===== config.mk =====
export PLATFORM = ihp-sg13g2
export DESIGN_NAME = subcarrier_nco_flat
export DESIGN_NICKNAME = d
export VERILOG_FILES = /design/src/rtl/subcarrier_nco_if.sv /design/src/rtl/subcarrier_nco.sv /design/src/flat_wrapper.sv
export SDC_FILE = /design/constraint.sdc
export NUM_CORES = 1
export LEC_CHECK = 0
export ABC_AREA = 1
export BUFFER_PORTS_ARGS = -buffer_cell sg13g2_buf_2
export CAP_MARGIN = 20
export CORE_MARGIN = 17
export CORE_UTILIZATION = 60
export DETAILED_ROUTE_END_ITERATION = 8
export GPL_TIMING_DRIVEN = 1
export PLACE_DENSITY_LB_ADDON = 0.2
export SLEW_MARGIN = 10
export SYNTH_ARGS = -nofsm -noshare
export SYNTH_HDL_FRONTEND = slang
export SYNTH_SLANG_ARGS = --single-unit
export TNS_END_PERCENT = 1

===== constraint.sdc =====
create_clock -name clk -period 4 [get_ports clk]
set_clock_uncertainty 0.15 [all_clocks]
set_input_delay 0.8 -clock clk [delete_from_list [all_inputs] [get_ports clk]]
set_output_delay 0.8 -clock clk [all_outputs]
set_load 0.01 [all_outputs]

===== src/rtl/subcarrier_nco_if.sv =====
// Control and sample bundle of the subcarrier NCO: phase steering in, phase plus sin/cos samples out.
interface subcarrier_nco_if;
    logic               enable;
    logic               phase_sync;
    logic signed [31:0] offset_in;
    logic [31:0]        phase_out;
    logic signed [11:0] sin_out;
    logic signed [11:0] cos_out;
    logic               out_valid;

    modport master (
        output enable, phase_sync, offset_in,
        input  phase_out, sin_out, cos_out, out_valid
    );

    modport slave (
        input  enable, phase_sync, offset_in,
        output phase_out, sin_out, cos_out, out_valid
    );
endinterface


===== src/rtl/subcarrier_nco.sv =====
// Subcarrier NCO: clamped-offset phase accumulator feeding a quarter-wave sin/cos lookup, 3-cycle issue-to-sample latency.
// Never stalls; out_valid is the delayed issue flag and outputs hold when idle. NCO_DITHER_EN adds LFSR phase dither.
module subcarrier_nco #(
    parameter logic [31:0] BASE_INC   = 32'd569408543,
    parameter logic [31:0] MAX_OFFSET = 32'd16777216,
    parameter logic [31:0] SYNC_PHASE = 32'd0
) (
    input  logic            clk,
    input  logic            rst_n,
    subcarrier_nco_if.slave nco
);
    logic [31:0]        phase;
    logic signed [31:0] off_c;
    logic [9:0]         addr_top;
    logic [9:0]         sin_addr;
    logic [9:0]         cos_addr;

    always_comb begin
        off_c = nco.offset_in;
        if (nco.offset_in > $signed(MAX_OFFSET))
            off_c = $signed(MAX_OFFSET);
        else if (nco.offset_in < -$signed(MAX_OFFSET))
            off_c = -$signed(MAX_OFFSET);
    end

    always_ff @(posedge clk or negedge rst_n) begin
        if (!rst_n)
            phase <= '0;
        else if (nco.phase_sync)
            phase <= SYNC_PHASE;
        else if (nco.enable)
            phase <= phase + BASE_INC + $unsigned(off_c);
    end

    assign nco.phase_out = phase;

`ifdef NCO_DITHER_EN
    logic [15:0] lfsr;

    always_ff @(posedge clk or negedge rst_n) begin
        if (!rst_n)
            lfsr <= 16'hACE1;
        else if (nco.enable)
            lfsr <= {lfsr[14:0], lfsr[15] ^ lfsr[13] ^ lfsr[12] ^ lfsr[10]};
    end

    // Dither only perturbs the table address; the reported phase stays exact.
    assign addr_top = 10'((phase + {16'd0, lfsr}) >> 22);
`else
    assign addr_top = phase[31:22];
`endif

    assign sin_addr = addr_top;
    assign cos_addr = addr_top + 10'd256;

    // Quarter-wave table sampled at mid-bin so mirrored quadrants need no +1 correction.
    function automatic logic [10:0] rom_entry(input int i);
        real x;
        real term;
        real s;
        x    = (real'(i) + 0.5) * 3.14159265358979323846 / 512.0;
        term = x;
        s    = x;
        for (int k = 1; k <= 12; k++) begin
            term = -term * x * x / real'((2 * k) * (2 * k + 1));
            s    = s + term;
        end
        return 11'($rtoi(2047.0 * s + 0.5));
    endfunction

    logic [10:0] rom [256];

    for (genvar gi = 0; gi < 256; gi++) begin : g_rom
        localparam logic [10:0] ENTRY = rom_entry(gi);
        assign rom[gi] = ENTRY;
    end

    logic       s1_vld, s1_sin_neg, s1_cos_neg;
    logic [7:0] s1_sin_idx, s1_cos_idx;

    always_ff @(posedge clk or negedge rst_n) begin
        if (!rst_n) begin
            s1_vld     <= 1'b0;
            s1_sin_neg <= 1'b0;
            s1_cos_neg <= 1'b0;
            s1_sin_idx <= '0;
            s1_cos_idx <= '0;
        end else begin
            s1_vld <= nco.enable;
            if (nco.enable) begin
                s1_sin_idx <= sin_addr[8] ? ~sin_addr[7:0] : sin_addr[7:0];
                s1_cos_idx <= cos_addr[8] ? ~cos_addr[7:0] : cos_addr[7:0];
                s1_sin_neg <= sin_addr[9];
                s1_cos_neg <= cos_addr[9];
            end
        end
    end

    logic        s2_vld, s2_sin_neg, s2_cos_neg;
    logic [10:0] s2_sin_mag, s2_cos_mag;

    always_ff @(posedge clk or negedge rst_n) begin
        if (!rst_n) begin
            s2_vld     <= 1'b0;
            s2_sin_neg <= 1'b0;
            s2_cos_neg <= 1'b0;
            s2_sin_mag <= '0;
            s2_cos_mag <= '0;
        end else begin
            s2_vld <= s1_vld;
            if (s1_vld) begin
                s2_sin_mag <= rom[s1_sin_idx];
                s2_cos_mag <= rom[s1_cos_idx];
                s2_sin_neg <= s1_sin_neg;
                s2_cos_neg <= s1_cos_neg;
            end
        end
    end

    logic               s3_vld;
    logic signed [11:0] s3_sin, s3_cos;

    always_ff @(posedge clk or negedge rst_n) begin
        if (!rst_n) begin
            s3_vld <= 1'b0;
            s3_sin <= '0;
            s3_cos <= '0;
        end else begin
            s3_vld <= s2_vld;
            if (s2_vld) begin
                s3_sin <= s2_sin_neg ? -$signed({1'b0, s2_sin_mag}) : $signed({1'b0, s2_sin_mag});
                s3_cos <= s2_cos_neg ? -$signed({1'b0, s2_cos_mag}) : $signed({1'b0, s2_cos_mag});
            end
        end
    end

    assign nco.sin_out   = s3_sin;
    assign nco.cos_out   = s3_cos;
    assign nco.out_valid = s3_vld;
endmodule

===== src/flat_wrapper.sv =====
// flat-port wrapper written by rule: the top's interface ports become plain ports
module subcarrier_nco_flat 
#(
    parameter logic [31:0] BASE_INC   = 32'd569408543,
    parameter logic [31:0] MAX_OFFSET = 32'd16777216,
    parameter logic [31:0] SYNC_PHASE = 32'd0
)
  (clk, rst_n, nco_enable, nco_phase_sync, nco_offset_in, nco_phase_out, nco_sin_out, nco_cos_out, nco_out_valid);
  subcarrier_nco_if nco_i ();
  input  logic clk;
  input  logic rst_n;
  input wire logic [$bits(nco_i.enable)-1:0] nco_enable;
  input wire logic [$bits(nco_i.phase_sync)-1:0] nco_phase_sync;
  input wire logic [$bits(nco_i.offset_in)-1:0] nco_offset_in;
  output wire logic [$bits(nco_i.phase_out)-1:0] nco_phase_out;
  output wire logic [$bits(nco_i.sin_out)-1:0] nco_sin_out;
  output wire logic [$bits(nco_i.cos_out)-1:0] nco_cos_out;
  output wire logic [$bits(nco_i.out_valid)-1:0] nco_out_valid;
  assign nco_i.enable = nco_enable;
  assign nco_i.phase_sync = nco_phase_sync;
  assign nco_i.offset_in = nco_offset_in;
  assign nco_phase_out = nco_i.phase_out;
  assign nco_sin_out = nco_i.sin_out;
  assign nco_cos_out = nco_i.cos_out;
  assign nco_out_valid = nco_i.out_valid;
  subcarrier_nco #(.BASE_INC(BASE_INC), .MAX_OFFSET(MAX_OFFSET), .SYNC_PHASE(SYNC_PHASE)) u_core (.clk(clk), .rst_n(rst_n), .nco(nco_i));
endmodule

===== ihp-sg13g2_excerpts/config.mk =====
# Some lines of ihp-sg13g2/config.mk
# A value set with ?= is a default, which the design's own settings replace.
export DONT_USE_CELLS += \
sg13g2_lgcp_1 \
sg13g2_sighold \
sg13g2_slgcp_1 \
sg13g2_dfrbp_2
export CORE_MARGIN ?= 17.5
export PLACE_DENSITY ?= 0.65
export MIN_ROUTING_LAYER    ?= Metal2
export MAX_ROUTING_LAYER    ?= Metal5

===== ihp-sg13g2_excerpts/tech.lef =====
# Some lines of ihp-sg13g2/lef/sg13g2_tech.lef
LAYER Metal2
  TYPE ROUTING ;
  DIRECTION VERTICAL ;
  PITCH 0.48 ;
  WIDTH 0.20 ;
END Metal2
LAYER Metal3
  TYPE ROUTING ;
  DIRECTION HORIZONTAL ;
  PITCH 0.42 ;
  WIDTH 0.20 ;
END Metal3
LAYER Metal4
  TYPE ROUTING ;
  DIRECTION VERTICAL ;
  PITCH 0.48 ;
  WIDTH 0.20 ;
END Metal4
LAYER Metal5
  TYPE ROUTING ;
  DIRECTION HORIZONTAL ;
  PITCH 0.42 ;
  WIDTH 0.20 ;
END Metal5
# Some lines of ihp-sg13g2/lef/sg13g2_stdcell.lef
SITE CoreSite
  CLASS CORE ;
  SIZE 0.48 BY 3.78 ;
END CoreSite

===== ihp-sg13g2_excerpts/setRC.tcl =====
# Some lines of ihp-sg13g2/setRC.tcl
# kohm/um and pF/um, for estimates until the routed wires are extracted.
set_layer_rc -layer Metal2 -resistance 2.53519E-03 -capacitance 1.69121E-04
set_layer_rc -layer Metal3 -resistance 1.54329E-03 -capacitance 1.82832E-04
set_layer_rc -layer Metal4 -resistance 6.31424E-04 -capacitance 1.66454E-04
set_layer_rc -layer Metal5 -resistance 6.84051E-04 -capacitance 8.57431E-05
set_wire_rc -signal -resistance 2.07259E-03 -capacitance 1.73072E-04
set_wire_rc -clock -resistance 2.48603E-03 -capacitance 1.44812E-04

===== ihp-sg13g2_excerpts/cells.lib =====
/* Parts of the Liberty data used for synthesis and timing (excerpt, values as in the source). It
   holds, for a selection of cell families, the type with the most total area after synthesis of the
   first run. It also covers part of the worst setup path after synthesis of the first run. Delay
   tables are given for some arcs of that path, cut to the rows and columns near its slews and
   loads. Further tables are examples, with their first few index points only. Everything else is
   left out. */
/* ihp-sg13g2/lib/sg13g2_stdcell_typ_1p20V_25C.lib */
library (sg13g2_stdcell_typ_1p20V_25C) {
  delay_model : table_lookup;
  capacitive_load_unit (1,pf);
  leakage_power_unit : "1pW";
  time_unit : "1ns";
  voltage_unit : "1V";
  nom_temperature : 25;
  nom_voltage : 1.2;
  operating_conditions (sg13g2_stdcell_typ_1p20V_25C) {
    process : 1;
    temperature : 25;
    voltage : 1.2;
  }
  power_lut_template (POWER_7x7ds1) {
    variable_1 : input_transition_time;
    variable_2 : total_output_net_capacitance;
  }
  lu_table_template (TIMING_DELAY_7x7ds1) {
    variable_1 : input_net_transition;
    variable_2 : total_output_net_capacitance;
  }
  power_lut_template (passive_POWER_7x1ds1) {
    variable_1 : input_transition_time;
  }
  cell (sg13g2_buf_16) {
    area : 45.36;
    pin (X) {
      direction : "output";
      function : "A";
      timing () {
        related_pin : "A";
        timing_sense : positive_unate;
        timing_type : combinational;
        cell_rise (TIMING_DELAY_7x7ds1) {
          index_1 ("0.0186, 0.0966");
          index_2 ("0.001, 0.3744, 0.624");
          values ( \
            "0.0559696, 0.129942, 0.174003", \
            "0.09361, 0.168776, 0.212744" \
          );
        }
      }
    }
    pin (A) {
      direction : "input";
      capacitance : 0.0170499;
    }
  }
  cell (sg13g2_dfrbpq_1) {
    area : 48.9888;
    cell_leakage_power : 510.516;
    pin (Q) {
      direction : "output";
      function : "IQ";
    }
    pin (CLK) {
      direction : "input";
      capacitance : 0.00276968;
      internal_power () {
        rise_power (passive_POWER_7x1ds1) {
          index_1 ("0.0186, 0.0966");
          values ( \
            "0.0110468, 0.0106605" \
          );
        }
      }
    }
    pin (D) {
      direction : "input";
      capacitance : 0.00141962;
    }
    pin (RESET_B) {
      direction : "input";
      capacitance : 0.00508666;
    }
    ff (IQ,IQN) {
      clear : "RESET_B'";
      clocked_on : "CLK";
      next_state : "D";
    }
  }
  cell (sg13g2_inv_16) {
    area : 34.4736;
    pin (Y) {
      direction : "output";
      function : "!(A)";
      timing () {
        related_pin : "A";
        timing_sense : negative_unate;
        timing_type : combinational;
        cell_fall (TIMING_DELAY_7x7ds1) {
          index_1 ("0.0186, 0.0966, 0.174");
          index_2 ("0.001, 0.3744");
          values ( \
            "0.0189125, 0.0758374", \
            "0.0346355, 0.121172", \
            "0.0426883, 0.155225" \
          );
        }
      }
    }
    pin (A) {
      direction : "input";
      capacitance : 0.0435406;
    }
  }
  cell (sg13g2_nand2_1) {
    area : 7.2576;
    pin (Y) {
      direction : "output";
      function : "!(A*B)";
      timing () {
        related_pin : "A";
        timing_sense : negative_unate;
        timing_type : combinational;
        cell_rise (TIMING_DELAY_7x7ds1) {
          index_1 ("0.0186, 0.0966");
          index_2 ("0.001, 0.0234");
          values ( \
            "0.022718, 0.0868603", \
            "0.0437056, 0.129513" \
          );
        }
      }
    }
    pin (A) {
      direction : "input";
      capacitance : 0.00288593;
    }
    pin (B) {
      direction : "input";
      capacitance : 0.00297812;
    }
  }
  cell (sg13g2_nor2_1) {
    area : 7.2576;
    cell_leakage_power : 82.9235;
    pin (Y) {
      direction : "output";
      function : "!(A+B)";
      internal_power () {
        related_pin : "B";
        rise_power (POWER_7x7ds1) {
          index_1 ("0.0186, 0.0966, 0.174");
          index_2 ("0.001, 0.0234");
          values ( \
            "0.00214703, 0.00254861", \
            "0.00206685, 0.00230515", \
            "0.00221496, 0.00228389" \
          );
        }
      }
    }
    pin (A) {
      direction : "input";
      capacitance : 0.00304068;
    }
    pin (B) {
      direction : "input";
      capacitance : 0.00291906;
    }
  }
  cell (sg13g2_o21ai_1) {
    area : 9.072;
    cell_leakage_power : 126.64;
    pin (Y) {
      direction : "output";
      function : "!((A1+A2)*B1)";
      timing () {
        related_pin : "A1";
        timing_sense : negative_unate;
        timing_type : combinational;
        cell_rise (TIMING_DELAY_7x7ds1) {
          index_1 ("0.0186, 0.0966");
          index_2 ("0.001, 0.0234");
          values ( \
            "0.0668415, 0.223627", \
            "0.0953483, 0.256032" \
          );
        }
      }
    }
    pin (A1) {
      direction : "input";
      capacitance : 0.00337155;
    }
    pin (A2) {
      direction : "input";
      capacitance : 0.0033406;
    }
    pin (B1) {
      direction : "input";
      capacitance : 0.00320963;
    }
  }
}

# --- Cells and area after synthesis of the first run, for the excerpt's cell types ---
synth_cells_by_type:
  columns: ["lib_cell", "n", "total_area_um2"]
  rows:
  - ["dfrbpq_1", 101, 4947.9]
  - ["nor2_1", 248, 1799.9]
  - ["o21ai_1", 186, 1687.4]
  - ["nand2_1", 226, 1640.2]
  - ["buf_16", 1, 45.4]
  - ["inv_16", 1, 34.5]
  - ["types not in the excerpt (26)", 918, 8274.2]
  - ["total", 1681, 18429.4]

# --- Cell delays on the worst setup path before layout of the first run ---
# OpenSTA, ideal clock, no wires.
synth_path_start:
  path_type: "input to register"
  input_arrival_ns: 0.8000
synth_path_arcs:
  columns: ["lib_cell", "arc", "edges", "input_slew_ns", "fanout", "output_load_pF", "cell_delay_ns"]
  rows:
  - ["nor3_2", "A -> Y", "fall -> rise", 0.0000, 1, 0.0060, 0.0859]
  - ["nand2_2", "B -> Y", "rise -> fall", 0.0726, 2, 0.0113, 0.0745]
  - ["nor2_2", "A -> Y", "fall -> rise", 0.0542, 1, 0.0060, 0.0656]
  - ["nand2_2", "B -> Y", "rise -> fall", 0.0457, 1, 0.0055, 0.0520]
  - ["nand2_2", "A -> Y", "fall -> rise", 0.0337, 1, 0.0173, 0.0493]
  - ["buf_16", "A -> X", "rise -> rise", 0.0491, 9, 0.0671, 0.0839]
  - ["inv_16", "A -> Y", "rise -> fall", 0.0318, 10, 0.0281, 0.0261]
  - ["o21ai_1", "A2 -> Y", "fall -> rise", 0.0154, 4, 0.0161, 0.1635]
  - ["nand2_2", "B -> Y", "rise -> fall", 0.1925, 3, 0.0093, 0.0972]
  - ["o21ai_1", "A1 -> Y", "fall -> rise", 0.0592, 3, 0.0121, 0.1606]
  - ["nand2_2", "A -> Y", "rise -> fall", 0.1558, 1, 0.0055, 0.0714]
  - ["nand2_2", "A -> Y", "fall -> rise", 0.0521, 3, 0.0149, 0.0516]
  - ["(+18 left out)", null, null, null, null, null, null]
  - ["nand2_2", "A -> Y", "rise -> fall", 0.0426, 1, 0.0055, 0.0447]
  - ["nand2_2", "A -> Y", "fall -> rise", 0.0350, 2, 0.0109, 0.0398]
  - ["nand2_2", "A -> Y", "rise -> fall", 0.0428, 1, 0.0055, 0.0448]
  - ["nand2_2", "A -> Y", "fall -> rise", 0.0350, 2, 0.0108, 0.0396]
  - ["nand2_2", "A -> Y", "rise -> fall", 0.0434, 1, 0.0055, 0.0449]
  - ["nand2_2", "A -> Y", "fall -> rise", 0.0346, 2, 0.0109, 0.0396]
  - ["nand2_2", "A -> Y", "rise -> fall", 0.0430, 2, 0.0057, 0.0452]
  - ["nand2_1", "A -> Y", "fall -> rise", 0.0359, 1, 0.0057, 0.0418]
  - ["nand2_2", "A -> Y", "rise -> fall", 0.0431, 1, 0.0055, 0.0449]
  - ["nand2_2", "A -> Y", "fall -> rise", 0.0335, 1, 0.0057, 0.0312]
  - ["nand2_2", "A -> Y", "rise -> fall", 0.0354, 1, 0.0055, 0.0426]
  - ["nand2_2", "A -> Y", "fall -> rise", 0.0353, 1, 0.0014, 0.0250]
synth_capture:
  t_arrival_ns: 3.2218
  required_time_ns: 3.7324
  path_slack_ns: 0.5105

==> results.txt, run 1 <==
outcome - finished, violations left
failing checks - fanout limit
normalized max-slew margin - 85.4%
io pins - 93
DRC viols - 0
row count - 45
net switching power - 2680 uW
vias in the first global route - 11339
Flop pwr share - 32.4%
Synth top cells by count - 248 x nor2_1, 226 x nand2_1, 198 x inv_1
clock slew at reported path FFs - 0.03 ns
combinational share of power - 52.8%
period utilization - 91.6%
core area - 29700 sq um
Syn Inst Count - 1681
H-tree Lvls - 4
Die Y - 209 um
Syn Area/Cell - 11.0 sq um
Seq/Total Area, Yosys - 26.8%
Hold Path Class - register to register
Metal2 Track Usage GR - 33.1%
worst hold margin - 0.107 ns
DR iter-0 viols - 1144
Setup TNS Final - 0 ns
Final Total Pwr - 6170 uW
Least-Margin Pin Slew - 0.366 ns
Clock power frac - 14.8%
top cell type's share of synthesized area - 26.8%
max incr delay on CP - 0.16 ns
CP Class - input pin to register
Global Route Metal3 Usage - 20.4%
fin worst setup slack - 0.336 ns
PwrDens - 306 nW/um^2
Post-Syn Area - 18400 sq um
Critical Path Source Type - input pin
CP arrival - 3.69 ns
Max VDD drop - 6370 uV
Max Fclk - 0.273 GHz
internal power - 3490 uW
max-fanout violation count - 1
most numerous cell in the Yosys netlist - nor2_1
Detailed Route WL - 44500 um
syn_nets - 1717
cts-stage hold buffer count - 0
Overflow after GRT - 0
synth top area cells - dfrbpq_1 27%, nor2_1 9.8%, o21ai_1 9.2%
register area - 4950 sq um
CP Max Fanout - 8
pre-CTS setup slack - 0.0695 ns
Synth Flop Type - dfrbpq_1
Max Cap Viol - 0
Routed Antenna Nets - 0
synth warn - 1
leading area contributor after synthesis - dfrbpq_1
clk root buf - buf_8
slowest stage cell, crit path - o21ai_1
Die X-Extent - 209 um
CTS tree - built
Total Nets Final - 1845
TritonCTS buffer count - 17
RSZ-0062 raised after global routing - false
CP dominant cell by count - nand2_2
antenna violations before repair - 0
hpwl dp - 36400 um
Vias/cell - 6.59
post-CTS setup buffers - 0
ant diodes - 0
GRT Metal4 Usage - 0.652%
# setup viols final - 0
die footprint - 43800 sq um
Final Max Tran Viols - 0
Total Routing Usage GR - 13.2%
Top Usage Layer GRT - Metal2
Required @ worst endpoint - 4.03 ns
#FFs+latches synth - 101
area delta synth->final - 9.38%
global-route wire length before repair - 70200 um
Clk Latency, worst-skew pair - 0.31 ns
critical path capture point type - register
Multi-input gate area - 11400 sq um
Yosys cell types - 32
largest net degree at the start of global routing - 17
DR vias - 11974
final hold vios - 0
switch share - 43.5%
share of cells above drive strength 1 - 11.4%
CTS resizes - 0
1st-pass router iterations - 5
Fillers - 1634
post-detailed-route wirelength per cell - 24.5 um
tapcell count - 0
I/O Buffers - 92
clk sinks - 101
Leak Pwr - 0.683 uW
CTS max path bufs - 2
initial core utilization - 62.0%
Placer Congestion - 0.563
Period minus WS final - 3.66 ns
placed cells by master (no fill, tap or decap), drive strengths merged, types with 14 or more instances in the layout:
master and count:
a21o 14, a21oi 179, a221oi 19, a22oi 35
buf 224, dfrbpq 101, inv 232, nand2 288
nand2b 32, nand3 89, nand3b 14, nor2 258
nor3 44, o21ai 186, xnor2 39, xor2 33
critical path: cells and delay by family:
| family | cells | cell delay (ns) |
|---|---|---|
| AO/OA/AOI/OAI | 1 | 0.16 |
| buffers and inverters | 3 | 0.28 |
| AND/OR/NAND/NOR | 40 | 2.44 |
area by class of cell:
| type | instances | area share, % |
|---|---|---|
| clock buffers | 17 | 3.72 |
| multi-input cells | 1261 | 56.7 |
| repair buffers | 207 | 8.36 |
| flip-flops and latches | 101 | 24.5 |
| inverters | 221 | 6.38 |
| clock inverters | 11 | 0.297 |
routing by layer:
layer | up-vias | part of all wire (%) | wire (um)
Metal1 | 5835 | - | -
Metal2 | 5367 | 46 | 20300
Metal3 | 743 | 44 | 19500
Metal4 | 29 | 10 | 4490
Metal5 | - | 0.38 | 170
flip-flops by register name, indices dropped and copies added, names as in the netlist, 8 cells and up:
signal                cells
u_core.s2_sin_mag        11
u_core.nco.sin_out       12
u_core.s1_cos_idx         8
u_core.s1_sin_idx         8
u_core.nco.cos_out       12
u_core.nco.phase_out     32
u_core.s2_cos_mag        11
stage by stage:
| step | instances | instance area (sq um) | utilization, % |
|---|---|---|---|
| detailed placement | 1790 | 19400 | 65.1 |
| global route | 1818 | 20200 | 67.8 |
| global placement | 1790 | 19400 | 65.1 |
| finish | 1818 | 20200 | 67.8 |
| CTS | 1818 | 20200 | 67.8 |
| floorplan | 1681 | 18400 | - |
path summary, 6_finish.rpt:
path	start	cells past startpoint	end	slack [ns]
setup / recovery	nco_offset_in[30]	44	u_core.nco.phase_out[30]	0.34
hold / removal	u_core.s1_vld	0	u_core.s2_vld	0.11
setup reg to reg	u_core.nco.phase_out[1]	37	u_core.nco.phase_out[30]	1.26
hold reg to reg	u_core.s1_vld	0	u_core.s2_vld	0.11
max in group asynchronous	rst_n	5	u_core.nco.phase_out[23]	2.23
min in group asynchronous	rst_n	1	u_core.nco.phase_out[7]	0.58
power groups by stage:
stage | Combinational, uW | Sequential, uW | Clock [uW]
finish | 3260 | 2000 | 911
global route | 3550 | 2030 | 955
CTS | 3160 | 2000 | 920
detailed placement | 3130 | 2010 | 0
global placement | 3110 | 2000 | 0
floorplan | 2270 | 1930 | 0
cells by family (layout without fill, tap and decap cells):
logic type / Yosys count / count (layout) / share of synthesized area, %
xor gates and xnor gates: 72 / 72 / 5.67
AOI/OAI and AO/OA: 433 / 433 / 22.5
and+or+nand+nor: 756 / 756 / 33.9
buffers and inverters: 319 / 456 / 11.1
DFF: 101 / 101 / 26.8
(Power assumes the default switching activity.)
==> run 2: changes to the inputs <==
- clock period: 4 -> 4.56 ns (I/O delays scaled with it)
==> run 2 against run 1 <==
  * The flow still finishes with violations (fanout limit)
  * Cell count fell by 0.33%
  * Critical path depth did not move
  * Hold slack better by 0.013 ns
  * Total power shrank 13%
==> results.txt, run 2 (same netlist as run 1, synthesis figures left out) <==
outcome - finished, violations left
failing checks - fanout limit
largest net degree at the start of global routing - 17
R2R depth - 37
vias in the first global route - 11454
normalized max-slew margin - 86.6%
H-tree Lvls - 4
critical path capture point type - register
area delta synth->final - 9.06%
1st-pass router iterations - 5
number of flip-flops in the largest register - 32
Period minus WS final - 3.87 ns
TritonCTS buffer count - 17
worst hold margin - 0.121 ns
I/O Buffers - 92
pre-CTS setup slack - 0.454 ns
reg2reg start - u_core.nco.phase_out[1]
Final Max Tran Viols - 0
DR iter-0 viols - 1019
antenna violations before repair - 0
initial core utilization - 62.0%
global-route wire length before repair - 70400 um
Max Fclk - 0.259 GHz
CP Max Fanout - 8
Die X-Extent - 209 um
tapcell count - 0
post-CTS setup buffers - 0
most common cell after layout, fill and taps aside - nor2_1
period utilization - 84.8%
Fillers - 1608
Multi-input gate area - 11400 sq um
# setup viols final - 0
row count - 45
most frequent cells in the layout - 248 x nor2_1, 226 x nand2_1, 209 x inv_1, 186 x o21ai_1, 179 x a21oi_1
cts-stage hold buffer count - 0
CTS resizes - 0
DR vias - 11988
Critical Path Source Type - input pin
CTS max path bufs - 2
CP Class - input pin to register
Routed Antenna Nets - 0
hpwl dp - 35700 um
RSZ-0062 raised after global routing - false
Placer Congestion - 0.567
share of cells above drive strength 1 - 11.4%
clock slew at reported path FFs - 0.03 ns
Worst R2R End - u_core.nco.phase_out[30]
Vias/cell - 6.62
CP arrival - 3.89 ns
Leak Pwr - 0.694 uW
clk sinks - 101
Hold Path Class - register to register
Detailed Route WL - 43800 um
min-delay src - u_core.s2_vld
io pins - 93
DRC viols - 0
final hold vios - 0
Clk Latency, worst-skew pair - 0.30 ns
PwrDens - 268 nW/um^2
post-detailed-route wirelength per cell - 24.2 um
WHS Endpoint - u_core.nco.out_valid
ant diodes - 0
Required @ worst endpoint - 4.58 ns
CTS tree - built
internal power - 3060 uW
Total Routing Usage GR - 13.0%
Max Cap Viol - 0
Max VDD drop - 4740 uV
max incr delay on CP - 0.18 ns
combinational share of power - 52.8%
slowest stage cell, crit path - buf_1
fin worst setup slack - 0.695 ns
Total Nets Final - 1839
register area - 4950 sq um
net switching power - 2340 uW
Flop pwr share - 32.6%
Clock power frac - 14.6%
Overflow after GRT - 0
switch share - 43.3%
clk root buf - buf_8
core area - 29700 sq um
Die Y - 209 um
CP dominant cell by count - nand2_2
die footprint - 43800 sq um
max-fanout violation count - 1
Setup TNS Final - 0 ns
Least-Margin Pin Slew - 0.337 ns
r2r setup slk - 1.82 ns
Hold Crit Depth - 0
==> run 2: cell count changes in the layout (fill, tap and decap cells not counted), sizes merged <==
cell	delta
buf	-6
==> run 2: worst max-delay path: cells and delay by family <==
kind,cells,cell delay [ns]
buffers and inverters,3,0.27
and+or+nand+nor,39,2.37
xor gates and xnor gates,2,0.32
==> run 2: area by class of cell <==
class | count | share of cell area (%)
sequential | 101 | 24.6
inverter | 221 | 6.40
multi-input combinational | 1261 | 56.9
timing repair buffer | 201 | 8.09
clock buffer | 17 | 3.73
clock inverter | 11 | 0.298
==> run 2: power groups by stage <==
| stage | sequential [uW] | combinational, uW | clock, uW |
|---|---|---|---|
| 2_1_floorplan | 1690 | 1990 | 0 |
| 3_3_place_gp | 1760 | 2720 | 0 |
| 3_5_place_dp | 1760 | 2730 | 0 |
| 4_1_cts | 1750 | 2750 | 798 |
| 5_1_grt | 1780 | 3100 | 830 |
| 6_report | 1760 | 2850 | 790 |
==> run 2: how the worst max path moves through the flow <==
| stage | startpoint | slack (ns) | end |
|---|---|---|---|
| after floorplan | nco_offset_in[30] | 0.96 | u_core.nco.phase_out[30] |
| after CTS | nco_offset_in[20] | 0.75 | u_core.nco.phase_out[30] |
| after detailed placement | nco_offset_in[20] | 0.45 | u_core.nco.phase_out[31] |
| final | nco_offset_in[20] | 0.69 | u_core.nco.phase_out[30] |
| after global placement | nco_offset_in[30] | 0.57 | u_core.nco.phase_out[30] |
| after global routing | nco_offset_in[20] | 0.41 | u_core.nco.phase_out[31] |
==> run 2: through the flow <==
stage,instances,total power [uW],utilization (%),cell area (sq um)
3_5_place_dp,1784,4490,64.9,19300
6_report,1812,5390,67.6,20100
3_3_place_gp,1784,4480,64.9,19300
5_1_grt,1812,5720,67.6,20100
2_1_floorplan,1681,3680,-,18400
4_1_cts,1812,5310,67.6,20100
==> run 2: routing by layer <==
metal / wire (um) / vias up / share of wire [%] / GRT usage, %
Metal3: 19600 / 754 / 45 / 20.5
Metal5: 81 / - / 0.18 / 0
Metal4: 3920 / 15 / 8.9 / 0.612
Metal1: - / 5814 / - / -
Metal2: 20200 / 5405 / 46 / 32.4
